===== src/rtl/seq_gen_pkg.sv =====
// rtl/seq_gen_pkg.sv - state encoding and constants for seq_gen_1010 (PRE state under SEQ_GEN_PREAMBLE_EN)
package seq_gen_pkg;

    localparam int         PRE_LEN         = 2;
    localparam logic [3:0] DEFAULT_PATTERN = 4'b1010;

    localparam logic [1:0] ENC_IDLE  = 2'd0;
    localparam logic [1:0] ENC_SHIFT = 2'd1;
    localparam logic [1:0] ENC_DONE  = 2'd2;
    localparam logic [1:0] ENC_PRE   = 2'd3;

`ifdef SEQ_GEN_PREAMBLE_EN
    typedef enum logic [1:0] {
        ST_IDLE  = ENC_IDLE,
        ST_SHIFT = ENC_SHIFT,
        ST_DONE  = ENC_DONE,
        ST_PRE   = ENC_PRE
    } state_t;
`else
    typedef enum logic [1:0] {
        ST_IDLE  = ENC_IDLE,
        ST_SHIFT = ENC_SHIFT,
        ST_DONE  = ENC_DONE
    } state_t;
`endif

endpackage


===== src/rtl/seq_gen_1010_if.sv =====
// rtl/seq_gen_1010_if.sv - request/serial-output bundle between a requester and seq_gen_1010
interface seq_gen_1010_if
    import seq_gen_pkg::*;
#(
    parameter int WIDTH = 4,
    parameter int CNT_W = 4
);

    logic             start;
    logic [WIDTH-1:0] pattern;
    logic [CNT_W-1:0] reps;
    logic             out;
    logic             valid;
    logic             busy;
    logic             done;

    modport master (
        output start, pattern, reps,
        input  out, valid, busy, done
    );

    modport slave (
        input  start, pattern, reps,
        output out, valid, busy, done
    );

endinterface


===== src/rtl/seq_gen_shreg.sv =====
// rtl/seq_gen_shreg.sv - loadable MSB-first shift register, falling-edge clocked
module seq_gen_shreg
    import seq_gen_pkg::*;
#(
    parameter int WIDTH = 4
) (
    input  logic             clk,
    input  logic             clr,
    input  logic             load,
    input  logic             shift,
    input  logic [WIDTH-1:0] din,
    output logic             msb
);

    logic [WIDTH-1:0] data_q;

    // clear wins over load, load wins over shift; zeros fill from the LSB
    always_ff @(negedge clk) begin
        if (clr) begin
            data_q <= '0;
        end else if (load) begin
            data_q <= din;
        end else if (shift) begin
            data_q <= data_q << 1;
        end
    end

    assign msb = data_q[WIDTH-1];

endmodule


===== src/rtl/seq_gen_1010.sv =====
// rtl/seq_gen_1010.sv - repeated-frame serial pattern generator; SEQ_GEN_PREAMBLE_EN adds a 2-cycle idle preamble
module seq_gen_1010
    import seq_gen_pkg::*;
#(
    parameter int WIDTH = 4,
    parameter int CNT_W = 4
) (
    input  logic          clk,
    input  logic          clr,
    seq_gen_1010_if.slave bus
);

    // largest transfer is WIDTH bits times the largest repetition count
    localparam int MAX_BITS = WIDTH * ((1 << CNT_W) - 1);
    localparam int TOT_W    = $clog2(MAX_BITS + 1);
    localparam int IDX_W    = (WIDTH > 1) ? $clog2(WIDTH) : 1;
    localparam logic [IDX_W-1:0] LAST_IDX = IDX_W'(WIDTH - 1);

    state_t           state_q, state_d;
    logic [WIDTH-1:0] pattern_q, pattern_d;
    logic [TOT_W-1:0] left_q, left_d;
    logic [IDX_W-1:0] idx_q, idx_d;
    logic             valid_q, valid_d;
    logic             done_q, done_d;
    logic             sh_load, sh_shift;
    logic [WIDTH-1:0] sh_din;
    logic             sh_msb;
    logic [TOT_W-1:0] total_bits;

`ifdef SEQ_GEN_PREAMBLE_EN
    localparam int PRE_W = (PRE_LEN > 1) ? $clog2(PRE_LEN) : 1;
    logic [PRE_W-1:0] pre_q, pre_d;
`endif

    assign total_bits = TOT_W'(WIDTH) * TOT_W'(bus.reps);

    // left_q counts bits still to follow the one on out; idx_q is that bit's position in its frame
    always_comb begin
        state_d   = state_q;
        pattern_d = pattern_q;
        left_d    = left_q;
        idx_d     = idx_q;
        valid_d   = 1'b0;
        done_d    = 1'b0;
        sh_load   = 1'b0;
        sh_shift  = 1'b0;
        sh_din    = '0;
`ifdef SEQ_GEN_PREAMBLE_EN
        pre_d     = pre_q;
`endif
        unique case (state_q)
            ST_IDLE: begin
                if (bus.start && (bus.reps != '0)) begin
                    pattern_d = bus.pattern;
                    left_d    = total_bits - 1'b1;
                    idx_d     = LAST_IDX;
`ifdef SEQ_GEN_PREAMBLE_EN
                    state_d   = ST_PRE;
                    pre_d     = PRE_W'(PRE_LEN - 1);
`else
                    state_d   = ST_SHIFT;
                    valid_d   = 1'b1;
                    sh_load   = 1'b1;
                    sh_din    = bus.pattern;
`endif
                end
            end
`ifdef SEQ_GEN_PREAMBLE_EN
            ST_PRE: begin
                if (pre_q == '0) begin
                    state_d = ST_SHIFT;
                    valid_d = 1'b1;
                    sh_load = 1'b1;
                    sh_din  = pattern_q;
                end else begin
                    pre_d = pre_q - 1'b1;
                end
            end
`endif
            ST_SHIFT: begin
                if (left_q == '0) begin
                    state_d = ST_DONE;
                    done_d  = 1'b1;
                    sh_load = 1'b1;
                    sh_din  = '0;
                end else begin
                    valid_d = 1'b1;
                    left_d  = left_q - 1'b1;
                    if (idx_q == '0) begin
                        sh_load = 1'b1;
                        sh_din  = pattern_q;
                        idx_d   = LAST_IDX;
                    end else begin
                        sh_shift = 1'b1;
                        idx_d    = idx_q - 1'b1;
                    end
                end
            end
            ST_DONE: begin
                state_d = ST_IDLE;
            end
            default: begin
                state_d = ST_IDLE;
            end
        endcase
    end

    // state and counters advance on the falling edge; clr aborts from any state
    always_ff @(negedge clk) begin
        if (clr) begin
            state_q   <= ST_IDLE;
            pattern_q <= '0;
            left_q    <= '0;
            idx_q     <= '0;
            valid_q   <= 1'b0;
            done_q    <= 1'b0;
`ifdef SEQ_GEN_PREAMBLE_EN
            pre_q     <= '0;
`endif
        end else begin
            state_q   <= state_d;
            pattern_q <= pattern_d;
            left_q    <= left_d;
            idx_q     <= idx_d;
            valid_q   <= valid_d;
            done_q    <= done_d;
`ifdef SEQ_GEN_PREAMBLE_EN
            pre_q     <= pre_d;
`endif
        end
    end

    // the shift register doubles as the out flop: it is zero whenever no frame bit is being sent
    seq_gen_shreg #(
        .WIDTH (WIDTH)
    ) u_shreg (
        .clk   (clk),
        .clr   (clr),
        .load  (sh_load),
        .shift (sh_shift),
        .din   (sh_din),
        .msb   (sh_msb)
    );

    assign bus.out   = sh_msb;
    assign bus.valid = valid_q;
    assign bus.done  = done_q;
    assign bus.busy  = (state_q != ST_IDLE);

endmodule


===== src/flat_wrapper.sv =====
// flat-port wrapper written by rule: the top's interface ports become plain ports
module seq_gen_1010_flat import seq_gen_pkg::*;
#(
    parameter int WIDTH = 4,
    parameter int CNT_W = 4
)
  (clk, clr, bus_start, bus_pattern, bus_reps, bus_out, bus_valid, bus_busy, bus_done);
  seq_gen_1010_if #(.WIDTH(WIDTH), .CNT_W(CNT_W)) bus_i ();
  input  logic clk;
  input  logic clr;
  input wire logic [$bits(bus_i.start)-1:0] bus_start;
  input wire logic [$bits(bus_i.pattern)-1:0] bus_pattern;
  input wire logic [$bits(bus_i.reps)-1:0] bus_reps;
  output wire logic [$bits(bus_i.out)-1:0] bus_out;
  output wire logic [$bits(bus_i.valid)-1:0] bus_valid;
  output wire logic [$bits(bus_i.busy)-1:0] bus_busy;
  output wire logic [$bits(bus_i.done)-1:0] bus_done;
  assign bus_i.start = bus_start;
  assign bus_i.pattern = bus_pattern;
  assign bus_i.reps = bus_reps;
  assign bus_out = bus_i.out;
  assign bus_valid = bus_i.valid;
  assign bus_busy = bus_i.busy;
  assign bus_done = bus_i.done;
  seq_gen_1010 #(.WIDTH(WIDTH), .CNT_W(CNT_W)) u_core (.clk(clk), .clr(clr), .bus(bus_i));
endmodule

===== config.mk =====
export PLATFORM = ihp-sg13g2
export DESIGN_NAME = seq_gen_1010_flat
export DESIGN_NICKNAME = d
export VERILOG_FILES = /design/src/rtl/seq_gen_pkg.sv /design/src/rtl/seq_gen_1010_if.sv /design/src/rtl/seq_gen_shreg.sv /design/src/rtl/seq_gen_1010.sv /design/src/flat_wrapper.sv
export SDC_FILE = /design/constraint.sdc
export NUM_CORES = 1
export LEC_CHECK = 0
export BUFFER_PORTS_ARGS = -buffer_cell sg13g2_buf_2
export CORE_MARGIN = 22
export CORE_UTILIZATION = 50
export DETAILED_ROUTE_END_ITERATION = 8
export HOLD_SLACK_MARGIN = 0.1
export PLACE_DENSITY = 0.72
export SYNTH_ARGS = -nofsm -noshare
export SYNTH_HDL_FRONTEND = slang
export SYNTH_HIERARCHICAL = 1
export SYNTH_SLANG_ARGS = --single-unit

===== constraint.sdc =====
create_clock -name clk -period 2.8 [get_ports clk]
set_clock_uncertainty 0.05 [all_clocks]
set_input_delay 0.14 -clock clk [delete_from_list [all_inputs] [get_ports clk]]
set_output_delay 0.14 -clock clk [all_outputs]
set_load 0.1 [all_outputs]

==> metrics.md, run 1 <==
| Metric | Value |
|---|---|
| CTS tree | `done` |
| Worst reg2reg path depth | `6` |
| Number of cells produced by synthesis | `about 130` |
| Level count of the clock H-tree | `2` |
| Effective utilization at floorplan | `0.529` |
| Post-DP HPWL | `2.55 mm` |
| Number of maximum-capacitance constraint violations | `0` |
| Number of remaining DRC errors | `0` |
| Std-Cell Core Area | `3830 um2` |
| Initial antenna violation count | `0` |
| Residual overflow from global routing | `0` |
| Reported leakage power | `roughly 95 nW` |
| Clock root cell | `buf_2` |
| Mapped cell area | `2030 um2` |
| Number of nets in the finished design | `200` |
| Row count | `16` |
| Final-layout setup total negative slack | `0 ps` |
| # Post-CTS Setup Buffers | `0` |
| Syn avg cell area | `15.5 um2` |
| Post-CTS Hold Buffers | `0` |
| Yosys warning total | `5` |
| Least-Margin Pin Slew | `350 ps` |
| Quantity of gates resized following cts | `0` |
| Antenna-violating nets left | `0` |
| Worst-case setup margin in the final layout | `380 ps` |
| Antenna diode instance count | `0` |
| Routed vias | `1014` |
| Setup repair after global routing missed its margin | `no` |
| Die Ht | `about 110 um` |
| Number of max-fanout violations in the final report | `0` |
| Pwr dens | `a little over 300 nW/um2` |
| Slew Limit Fails | `0` |
| Final hold violation count | `0` |
| Yosys reg bits | `20` |
| Iteration-0 DRC count of the detailed router | `54` |
| Vias in the first global route | `slightly below 1000` |
| Critical path peak fanout | `8` |
| Pin count of the biggest net entering global routing | `9` |
| Commonest register cell after synthesis | `dfrbpq_1` |
| Result of the run | `completed` |
| Clock Sink Count | `20` |
| Wire per inst | `between 15 and 20 um` |
| Startpoint type of the worst setup path | `input pin` |
| Max Buffers Root-to-Sink | `2` |
| Latest clock arrival within the worst-skew pair | `220 ps` |
| Clock-pin transition on the worst setup and hold timing paths | `30 ps` |
| Post-synthesis sequential area ratio | `0.483` |
| Post-place setup slack | `about 190 ps` |
| Non-filler instance count after layout | `about 190` |
| Post-detailed-routing wire length | `about 3.5 mm` |
| Filler instances | `214` |
| DP Cell Count | `164` |
| Global-route wire length before repair | `5.69 mm` |
| Routability-driven placement congestion ratio | `roughly 0.45` |
| Number of top-level pins | `15` |
| Max VDD drop | `about 2.3 mV` |
| DIE WIDTH | `around 110 um` |
| Required time worst endpoint | `about 1400 ps` |
| Vias per cell | `between 5 and 6` |
| Relative max-transition margin | `0.860` |
| Pre-Repair DR Iteration Count | `4` |
| Power after layout | `between 700 and 800 uW` |
| TritonCTS Buffers | `5` |
| Classification of the worst setup path | `in -> reg` |
| Die area | `11600 um2` |
| Number of setup violations in the final report | `0` |
| Number of buffer cells added on primary ports | `14` |
| Total routing resource utilization after global routing | `0.0456` |
| Hold/Removal Path Class | `reg -> reg` |
| Number of tap instances | `0` |
| Nature of the critical path endpoint | `flop` |
| Arr. time, crit path | `1060 ps` |
| Area delta synth->final | `20.0%` |
| Library cells used by synthesis | `28` |
| Number of stages on the worst hold path | `2` |
| Share of final-layout standard cells stronger than drive strength 1 | `0.144` |
## metrics by stage
stage / util / hold WS [ps] / area [um2]
final: 0.634 / 255 / 2430
after global routing: 0.634 / 278 / 2430
after CTS: 0.634 / 259 / 2430
after detailed placement: 0.597 / 247 / 2290
after global placement: 0.597 / 240 / 2290
after floorplan: - / 228 / 2160
## per-layer routing
metal   global-route usage  wire length (um)
Metal2               0.125              2020
Metal3              0.0650              1370
Metal4                   0                87
Metal5                   0                 0
## report_power, final
part	switching (mW)	internal, mW
Sequential	0.0161	0.431
Clock	0.0971	0.0578
Combinational	0.0988	0.0531
## final timing paths
path	from	endpoint	slack, ps
worst max register to register	u_core/left_q[0]$_SDFFE_NP0P_	u_core/u_shreg/data_q[1]$_SDFFE_NP0P_	1460
worst min-delay path	u_core/pattern_q[2]$_SDFFE_NP0P_	u_core/pattern_q[2]$_SDFFE_NP0P_	250
worst min register to register	u_core/pattern_q[2]$_SDFFE_NP0P_	u_core/pattern_q[2]$_SDFFE_NP0P_	250
worst max-delay path	bus_reps[0]	u_core/u_shreg/data_q[0]$_SDFFE_NP0P_	380
## final cells by class
type | instances | area, um2 | area share
tie cells | 20 | 145 | 0.0597
clock inverters | 20 | 109 | 0.0448
inverters | 9 | 49.0 | 0.0201
clock buffers | 5 | 45.4 | 0.0187
flip-flops and latches | 20 | 980 | 0.403
multi-input cells | 93 | 931 | 0.383
repair buffers | 20 | 172 | 0.0709
## cell usage in the layout, fill, tap and decap left out, types with 2 or more instances in the layout
cell / synthesis / final
nand2b_1: 6 / 6
nor4_2: 2 / 2
nor2_1: 10 / 10
nand3_1: 3 / 3
a221oi_1: 4 / 4
a21oi_1: 11 / 11
dfrbpq_1: 20 / 20
nor3_1: 8 / 8
nand2_1: 14 / 14
nor2b_1: 4 / 4
o21ai_1: 13 / 13
buf_2: 3 / 20
tiehi: 2 / 20
nor4_1: 3 / 3
mux2_1: 4 / 4
inv_1: 11 / 29
buf_1: 2 / 5
## cell usage after synthesis, types with 2 or more instances
master | number | area [um2]
nor2b_1 | 4 | 36.3
buf_2 | 3 | 27.2
nor4_2 | 2 | 43.5
tiehi | 2 | 14.5
nor4_1 | 3 | 32.7
mux2_1 | 4 | 72.6
nand3_1 | 3 | 27.2
nor3_1 | 8 | 72.6
buf_1 | 2 | 14.5
dfrbpq_1 | 20 | 980
o21ai_1 | 13 | 118
inv_1 | 11 | 59.9
a221oi_1 | 4 | 58.1
nand2_1 | 14 | 102
a21oi_1 | 11 | 99.8
nand2b_1 | 6 | 54.4
nor2_1 | 10 | 72.6
## critical path, stage by stage
cell and delay, ps:
buf_2 80, nor4_2 210, or3_2 190, o21ai_1 190, nor2b_1 100, a22oi_1 70, nor2_1 70
## sequential cells by signal (all words and copies together) (netlist names)
| signal | count |
|---|---|
| u_core/bus.valid | 1 |
| u_core/pattern_q | 4 |
| u_core/bus.done | 1 |
| u_core/idx_q | 2 |
| u_core/u_shreg/data_q | 4 |
| u_core/state_q | 2 |
| u_core/left_q | 6 |
## cell families after synthesis
group / Yosys count / share of synthesized area
DFF: 20 / 0.483
and+or+nand+nor: 56 / 0.254
AOI/OAI and AO/OA: 32 / 0.162
other: 2 / 0.00716
muxes: 4 / 0.0358
buffers and inverters: 16 / 0.0501
xor gates and xnor gates: 1 / 0.00716
Power figures use the tool's default switching activity.
==> run 2, diff against run 1 <==
Clock period 2.8 ns to 2.5 ns, I/O delays scaled along.
==> metrics.md, run 2 (same netlist as run 1, synthesis figures left out) <==
| Metric | Value |
|---|---|
| Die area | `11600 um2 (unchanged)` |
| Hold/Removal Path Class | `reg -> reg (unchanged)` |
| Clock-pin transition on the worst setup and hold timing paths | `30 ps (about the same)` |
| Nature of the critical path endpoint | `primary output (was flop)` |
| Share of final-layout standard cells stronger than drive strength 1 | `0.144 (unchanged)` |
| Worst-case hold path end point | `u_core/pattern_q[0]$_SDFFE_NP0P_ (was u_core/pattern_q[2]$_SDFFE_NP0P_)` |
| Highest-count cells in the layout ignoring fill and taps | `inv_1 (29), buf_2 (20), dfrbpq_1 (20), tiehi (20), nand2_1 (14) (unchanged)` |
| Worst reg2reg setup slack | `1110 ps (was 1460 ps)` |
| Setup repair after global routing missed its margin | `no (unchanged)` |
| Critical path peak fanout | `4 (was 8)` |
| Number of tap instances | `0 (unchanged)` |
| Std-Cell Core Area | `3830 um2 (unchanged)` |
| Start point of the worst min-delay path | `u_core/pattern_q[0]$_SDFFE_NP0P_ (was u_core/pattern_q[2]$_SDFFE_NP0P_)` |
| Post-detailed-routing wire length | `3.70 mm (was 3.48 mm)` |
| Total routing resource utilization after global routing | `0.0491 (was 0.0456)` |
| Global-route wire length before repair | `5.95 mm (was 5.69 mm)` |
| Number of buffer cells added on primary ports | `14 (unchanged)` |
| Arr. time, crit path | `2040 ps (was 1060 ps)` |
| CTS tree | `done (unchanged)` |
| Number of nets in the finished design | `200 (unchanged)` |
| Final hold violation count | `0 (unchanged)` |
| Filler instances | `222 (was 214)` |
| Worst reg2reg path endpoint | `u_core/u_shreg/data_q[3]$_SDFFE_NP0P_ (was u_core/u_shreg/data_q[1]$_SDFFE_NP0P_)` |
| Number of max-fanout violations in the final report | `0 (unchanged)` |
| Worst reg2reg path depth | `6 (unchanged)` |
| Antenna diode instance count | `0 (unchanged)` |
| Clock Sink Count | `20 (unchanged)` |
| Number of top-level pins | `15 (unchanged)` |
| Result of the run | `completed (unchanged)` |
| # Post-CTS Setup Buffers | `0 (unchanged)` |
| Slew Limit Fails | `0 (unchanged)` |
| DIE WIDTH | `108 um (unchanged)` |
| Post-CTS Hold Buffers | `0 (unchanged)` |
| Power after layout | `850 uW (was 754 uW)` |
| Antenna-violating nets left | `0 (unchanged)` |
| Final-layout setup total negative slack | `0 ps (unchanged)` |
| Relative max-transition margin | `0.867 (was 0.860)` |
| Quantity of gates resized following cts | `0 (unchanged)` |
| Number of setup violations in the final report | `0 (unchanged)` |
| Classification of the worst setup path | `reg -> out (was in -> reg)` |
| Crit. Startpoint | `u_core/state_q[1]$_SDFFE_NP0P_ (was bus_reps[0])` |
| Row count | `16 (unchanged)` |
| Iteration-0 DRC count of the detailed router | `66 (was 54)` |
| Max VDD drop | `2.35 mV (was 2.29 mV)` |
| Number of stages on the worst hold path | `2 (unchanged)` |
| Number of remaining DRC errors | `0 (unchanged)` |
| Most common cell after layout, fill and taps aside | `inv_1 (unchanged)` |
| Required time worst endpoint | `2330 ps (was 1440 ps)` |
| Smallest hold slack | `251 ps (was 255 ps)` |
| Vias per cell | `5.46 (was 5.42)` |
| Area delta synth->final | `20.0% (unchanged)` |
| Pre-Repair DR Iteration Count | `4 (unchanged)` |
| Routed vias | `1021 (was 1014)` |
| Routability-driven placement congestion ratio | `0.453 (unchanged)` |
| Worst-case setup margin in the final layout | `284 ps (was 380 ps)` |
| Post-DP HPWL | `2.70 mm (was 2.55 mm)` |
| Wire per inst | `19.8 um (was 18.6 um)` |
| Initial antenna violation count | `0 (unchanged)` |
| Number of maximum-capacitance constraint violations | `0 (unchanged)` |
| Die Ht | `108 um (unchanged)` |
| Post-place setup slack | `78.7 ps (was 193 ps)` |
| Latest clock arrival within the worst-skew pair | `230 ps (was 220 ps)` |
| Number of flip-flops under the largest register name | `6 (unchanged)` |
| Vias in the first global route | `982 (was 985)` |
| Pwr dens | `350 nW/um2 (was 310 nW/um2)` |
| TritonCTS Buffers | `5 (unchanged)` |
| Clock root cell | `buf_2 (unchanged)` |
| Reported leakage power | `93.3 nW (was 95.3 nW)` |
| Largest registers | `u_core/left_q (6), u_core/pattern_q (4), u_core/u_shreg/data_q (4) (unchanged)` |
| Effective utilization at floorplan | `0.529 (unchanged)` |
| Startpoint type of the worst setup path | `flop (was input pin)` |
| Max Buffers Root-to-Sink | `2 (unchanged)` |
| Pin count of the biggest net entering global routing | `9 (unchanged)` |
| Worst reg2reg startpoint | `u_core/left_q[0]$_SDFFE_NP0P_ (unchanged)` |
| Most flops, register | `u_core/left_q (unchanged)` |
| Residual overflow from global routing | `0 (unchanged)` |
| Least-Margin Pin Slew | `333 ps (was 350 ps)` |
| Level count of the clock H-tree | `2 (unchanged)` |
[run 2: critical path, stage by stage, from the launching register on]
cell and delay (ps):
dfrbpq_1 190, or2_1 130, buf_2 240
[run 2: layer usage]
| layer | track usage | part of all wire | wire length (um) | up-vias |
|---|---|---|---|---|
| Metal5 | 0 | 0 | 0 | - |
| Metal4 | 0 | 0.026 | 95 | 0 |
| Metal3 | 0.0696 | 0.38 | 1420 | 28 |
| Metal2 | 0.136 | 0.59 | 2180 | 435 |
| Metal1 | - | - | - | 558 |
[run 2: per-stage QoR]
stage / cells / util / cell area, um2
2_1_floorplan: 149 / - / 2160
3_3_place_gp: 164 / 0.597 / 2290
3_5_place_dp: 164 / 0.597 / 2290
4_1_cts: 187 / 0.634 / 2430
5_1_grt: 187 / 0.634 / 2430
6_report: 187 / 0.634 / 2430
[run 2: layout make-up]
| cell class | count | area (um2) | area share |
|---|---|---|---|
| clock buffers | 5 | 45.4 | 0.0187 |
| multi-input cells | 93 | 931 | 0.383 |
| repair buffers | 20 | 172 | 0.0709 |
| inverters | 9 | 49.0 | 0.0201 |
| flip-flops and latches | 20 | 980 | 0.403 |
| tie cells | 20 | 145 | 0.0597 |
| clock inverters | 20 | 109 | 0.0448 |
[run 2: worst max path at each step]
stage	cells after the start	slack, ps	endpoint
floorplan	7	160	u_core/u_shreg/data_q[0]$_SDFFE_NP0P_
global placement	7	110	u_core/u_shreg/data_q[0]$_SDFFE_NP0P_
detailed placement	7	80	u_core/u_shreg/data_q[0]$_SDFFE_NP0P_
CTS	2	280	bus_busy
global route	2	220	bus_busy
finish	2	280	bus_busy
[run 2: power breakdown]
group          internal, mW  total, mW  switching, mW
clock                0.0648      0.179          0.114
combinational        0.0595      0.170          0.111
sequential            0.482      0.501         0.0184
total                 0.607      0.850          0.244
==> run 3, diff against run 2 <==
Clock period 2.5 ns to 2.4 ns, I/O delays scaled along.
==> metrics.md, run 3 (same netlist as run 1, synthesis figures left out) <==
| Metric | Value |
|---|---|
| Initial antenna violation count | `0 (unchanged)` |
| Slew Limit Fails | `0 (unchanged)` |
| Total routing resource utilization after global routing | `0.0468 (was 0.0491)` |
| Pwr dens | `360 nW/um2 (was 350 nW/um2)` |
| Startpoint type of the worst setup path | `flop (unchanged)` |
| Level count of the clock H-tree | `2 (unchanged)` |
| Number of nets in the finished design | `201 (was 200)` |
| Post-route design area | `2440 um2 (was 2430 um2)` |
| Final hold violation count | `0 (unchanged)` |
| Power after layout | `880 uW (was 850 uW)` |
| Die Ht | `108 um (unchanged)` |
| Max VDD drop | `2.94 mV (was 2.35 mV)` |
| Number of remaining DRC errors | `0 (unchanged)` |
| Relative max-transition margin | `0.866 (was 0.867)` |
| Critical path peak fanout | `4 (unchanged)` |
| Effective utilization at floorplan | `0.529 (unchanged)` |
| Number of tap instances | `0 (unchanged)` |
| Hold/Removal Path Class | `reg -> reg (unchanged)` |
| Routability-driven placement congestion ratio | `0.453 (unchanged)` |
| Worst reg2reg path depth | `5 (was 6)` |
| Final-layout setup total negative slack | `0 ps (unchanged)` |
| Clock Sink Count | `20 (unchanged)` |
| # Post-CTS Setup Buffers | `0 (unchanged)` |
| CTS tree | `done (unchanged)` |
| Die area | `11600 um2 (unchanged)` |
| Internal power contribution | `633 uW (was 607 uW)` |
| Crit path buffers/inverters | `1 (unchanged)` |
| Share of final-layout standard cells stronger than drive strength 1 | `0.149 (was 0.144)` |
| Area delta synth->final | `20.4% (was 20.0%)` |
| Final Util | `0.637 (was 0.634)` |
| Highest-count cells in the layout ignoring fill and taps | `inv_1 (29), buf_2 (21), dfrbpq_1 (20), tiehi (20), nand2_1 (14) (was inv_1 (29), buf_2 (20), dfrbpq_1 (20), tiehi (20), nand2_1 (14))` |
| Most flops, register | `u_core/left_q (unchanged)` |
| Sw Pwr | `247 uW (was 244 uW)` |
| Wire per inst | `18.6 um (was 19.8 um)` |
| Total cell area at the placement stage | `2300 um2 (was 2290 um2)` |
| Quantity of gates resized following cts | `0 (unchanged)` |
| Highest cell delay on the worst timing path | `240 ps (about the same)` |
| Worst reg2reg startpoint | `u_core/left_q[2]$_SDFFE_NP0P_ (was u_core/left_q[0]$_SDFFE_NP0P_)` |
| Antenna-violating nets left | `0 (unchanged)` |
| Largest registers | `u_core/left_q (6), u_core/pattern_q (4), u_core/u_shreg/data_q (4) (unchanged)` |
| Most common cell after layout, fill and taps aside | `inv_1 (unchanged)` |
| Std-Cell Core Area | `3830 um2 (unchanged)` |
| Total area of multi-input combinational cells | `931 um2 (unchanged)` |
| Routed vias | `1007 (was 1021)` |
| Filler instances | `214 (was 222)` |
| Clock-pin transition on the worst setup and hold timing paths | `30 ps (about the same)` |
| Max Buffers Root-to-Sink | `2 (unchanged)` |
| Least-Margin Pin Slew | `337 ps (was 333 ps)` |
| Setup repair after global routing missed its margin | `no (unchanged)` |
| Non-filler instance count after layout | `188 (was 187)` |
| Combinational share of power | `0.202 (was 0.200)` |
| Required time worst endpoint | `2230 ps (was 2330 ps)` |
| Pre-Repair DR Iteration Count | `4 (unchanged)` |
| Sequential cell area | `980 um2 (unchanged)` |
| Number of stages on the worst hold path | `2 (unchanged)` |
| Post-CTS Hold Buffers | `0 (unchanged)` |
| Number of max-fanout violations in the final report | `0 (unchanged)` |
| Clock root cell | `buf_2 (unchanged)` |
| Start point of the worst min-delay path | `u_core/pattern_q[2]$_SDFFE_NP0P_ (was u_core/pattern_q[0]$_SDFFE_NP0P_)` |
| Switching share of total power | `0.280 (was 0.286)` |
| Iteration-0 DRC count of the detailed router | `80 (was 66)` |
| Latest clock arrival within the worst-skew pair | `230 ps (about the same)` |
| Global-route wire length before repair | `5.83 mm (was 5.95 mm)` |
| Number of buffer cells added on primary ports | `14 (unchanged)` |
| Clk pwr share | `0.203 (was 0.211)` |
| Row count | `16 (unchanged)` |
| Worst reg2reg path endpoint | `u_core/u_shreg/data_q[0]$_SDFFE_NP0P_ (was u_core/u_shreg/data_q[3]$_SDFFE_NP0P_)` |
| Antenna diode instance count | `0 (unchanged)` |
| Seq pwr share | `0.594 (was 0.589)` |
| Number of top-level pins | `15 (unchanged)` |
| DP Cell Count | `165 (was 164)` |
| Worst-path cell with the longest stage delay | `buf_2 (unchanged)` |
| Crit-path cells | `or2_1, buf_2 (unchanged)` |
| Post-DP HPWL | `2.70 mm (about the same)` |
| Arr. time, crit path | `1990 ps (was 2040 ps)` |
| Residual overflow from global routing | `0 (unchanged)` |
| Crit-path leading delay family | `buffers and inverters (unchanged)` |
| Result of the run | `completed (unchanged)` |
| Number of setup violations in the final report | `0 (unchanged)` |
| Post-detailed-routing wire length | `3.50 mm (was 3.70 mm)` |
| Pin count of the biggest net entering global routing | `9 (unchanged)` |
| Stages on worst setup path | `2 (unchanged)` |
| Number of maximum-capacitance constraint violations | `0 (unchanged)` |
| Nature of the critical path endpoint | `primary output (unchanged)` |
| Worst-case hold path end point | `u_core/pattern_q[2]$_SDFFE_NP0P_ (was u_core/pattern_q[0]$_SDFFE_NP0P_)` |
| Number of flip-flops under the largest register name | `6 (unchanged)` |
| Worst reg2reg setup slack | `1030 ps (was 1110 ps)` |
| TritonCTS Buffers | `5 (unchanged)` |
| Classification of the worst setup path | `reg -> out (unchanged)` |
| Reported leakage power | `93.9 nW (was 93.3 nW)` |
| Vias in the first global route | `1006 (was 982)` |
| Vias per cell | `5.36 (was 5.46)` |
| DIE WIDTH | `108 um (unchanged)` |
run 3: power groups by stage:
stage | combinational, mW | sequential (mW) | clock, mW
after global routing | 0.196 | 0.525 | 0.209
after detailed placement | 0.176 | 0.526 | 0.0388
after CTS | 0.177 | 0.523 | 0.180
after global placement | 0.174 | 0.524 | 0.0388
after floorplan | 0.119 | 0.540 | 0.0388
final | 0.178 | 0.523 | 0.179
run 3: tightest hold or removal path, delay by kind of cell, from the launching register on:
family / cells / cell delay (ps)
flip-flops: 1 / 170
AO/OA/AOI/OAI: 1 / 50
AND/OR/NAND/NOR: 1 / 30
run 3: how the worst max path moves through the flow:
stage	slack, ps	from	to
5_1_grt	180	u_core/state_q[1]$_SDFFE_NP0P_	bus_busy
4_1_cts	230	u_core/state_q[1]$_SDFFE_NP0P_	bus_busy
3_5_place_dp	30	bus_reps[0]	u_core/u_shreg/data_q[0]$_SDFFE_NP0P_
3_3_place_gp	80	bus_reps[0]	u_core/u_shreg/data_q[0]$_SDFFE_NP0P_
2_1_floorplan	120	bus_reps[0]	u_core/u_shreg/data_q[0]$_SDFFE_NP0P_
6_report	240	u_core/state_q[1]$_SDFFE_NP0P_	bus_busy
run 3: cell type report:
class,instances,area share
tie cells,20,0.0595
inverters,9,0.0201
multi-input cells,93,0.381
clock buffers,5,0.0186
clock inverters,20,0.0446
flip-flops and latches,20,0.401
repair buffers,21,0.0743
run 3: layer usage:
| layer | vias to the layer above | GRT usage | routed length (um) |
|---|---|---|---|
| Metal5 | - | 0 | 0 |
| Metal4 | 0 | 0 | 56 |
| Metal3 | 13 | 0.0670 | 1390 |
| Metal2 | 433 | 0.128 | 2050 |
| Metal1 | 561 | - | - |
run 3: per-stage QoR:
stage	setup slack [ps]	hold slack, ps
after detailed placement	32.5	238
after global placement	82.9	234
after floorplan	117	228
after CTS	233	246
after global routing	180	267
final	237	245
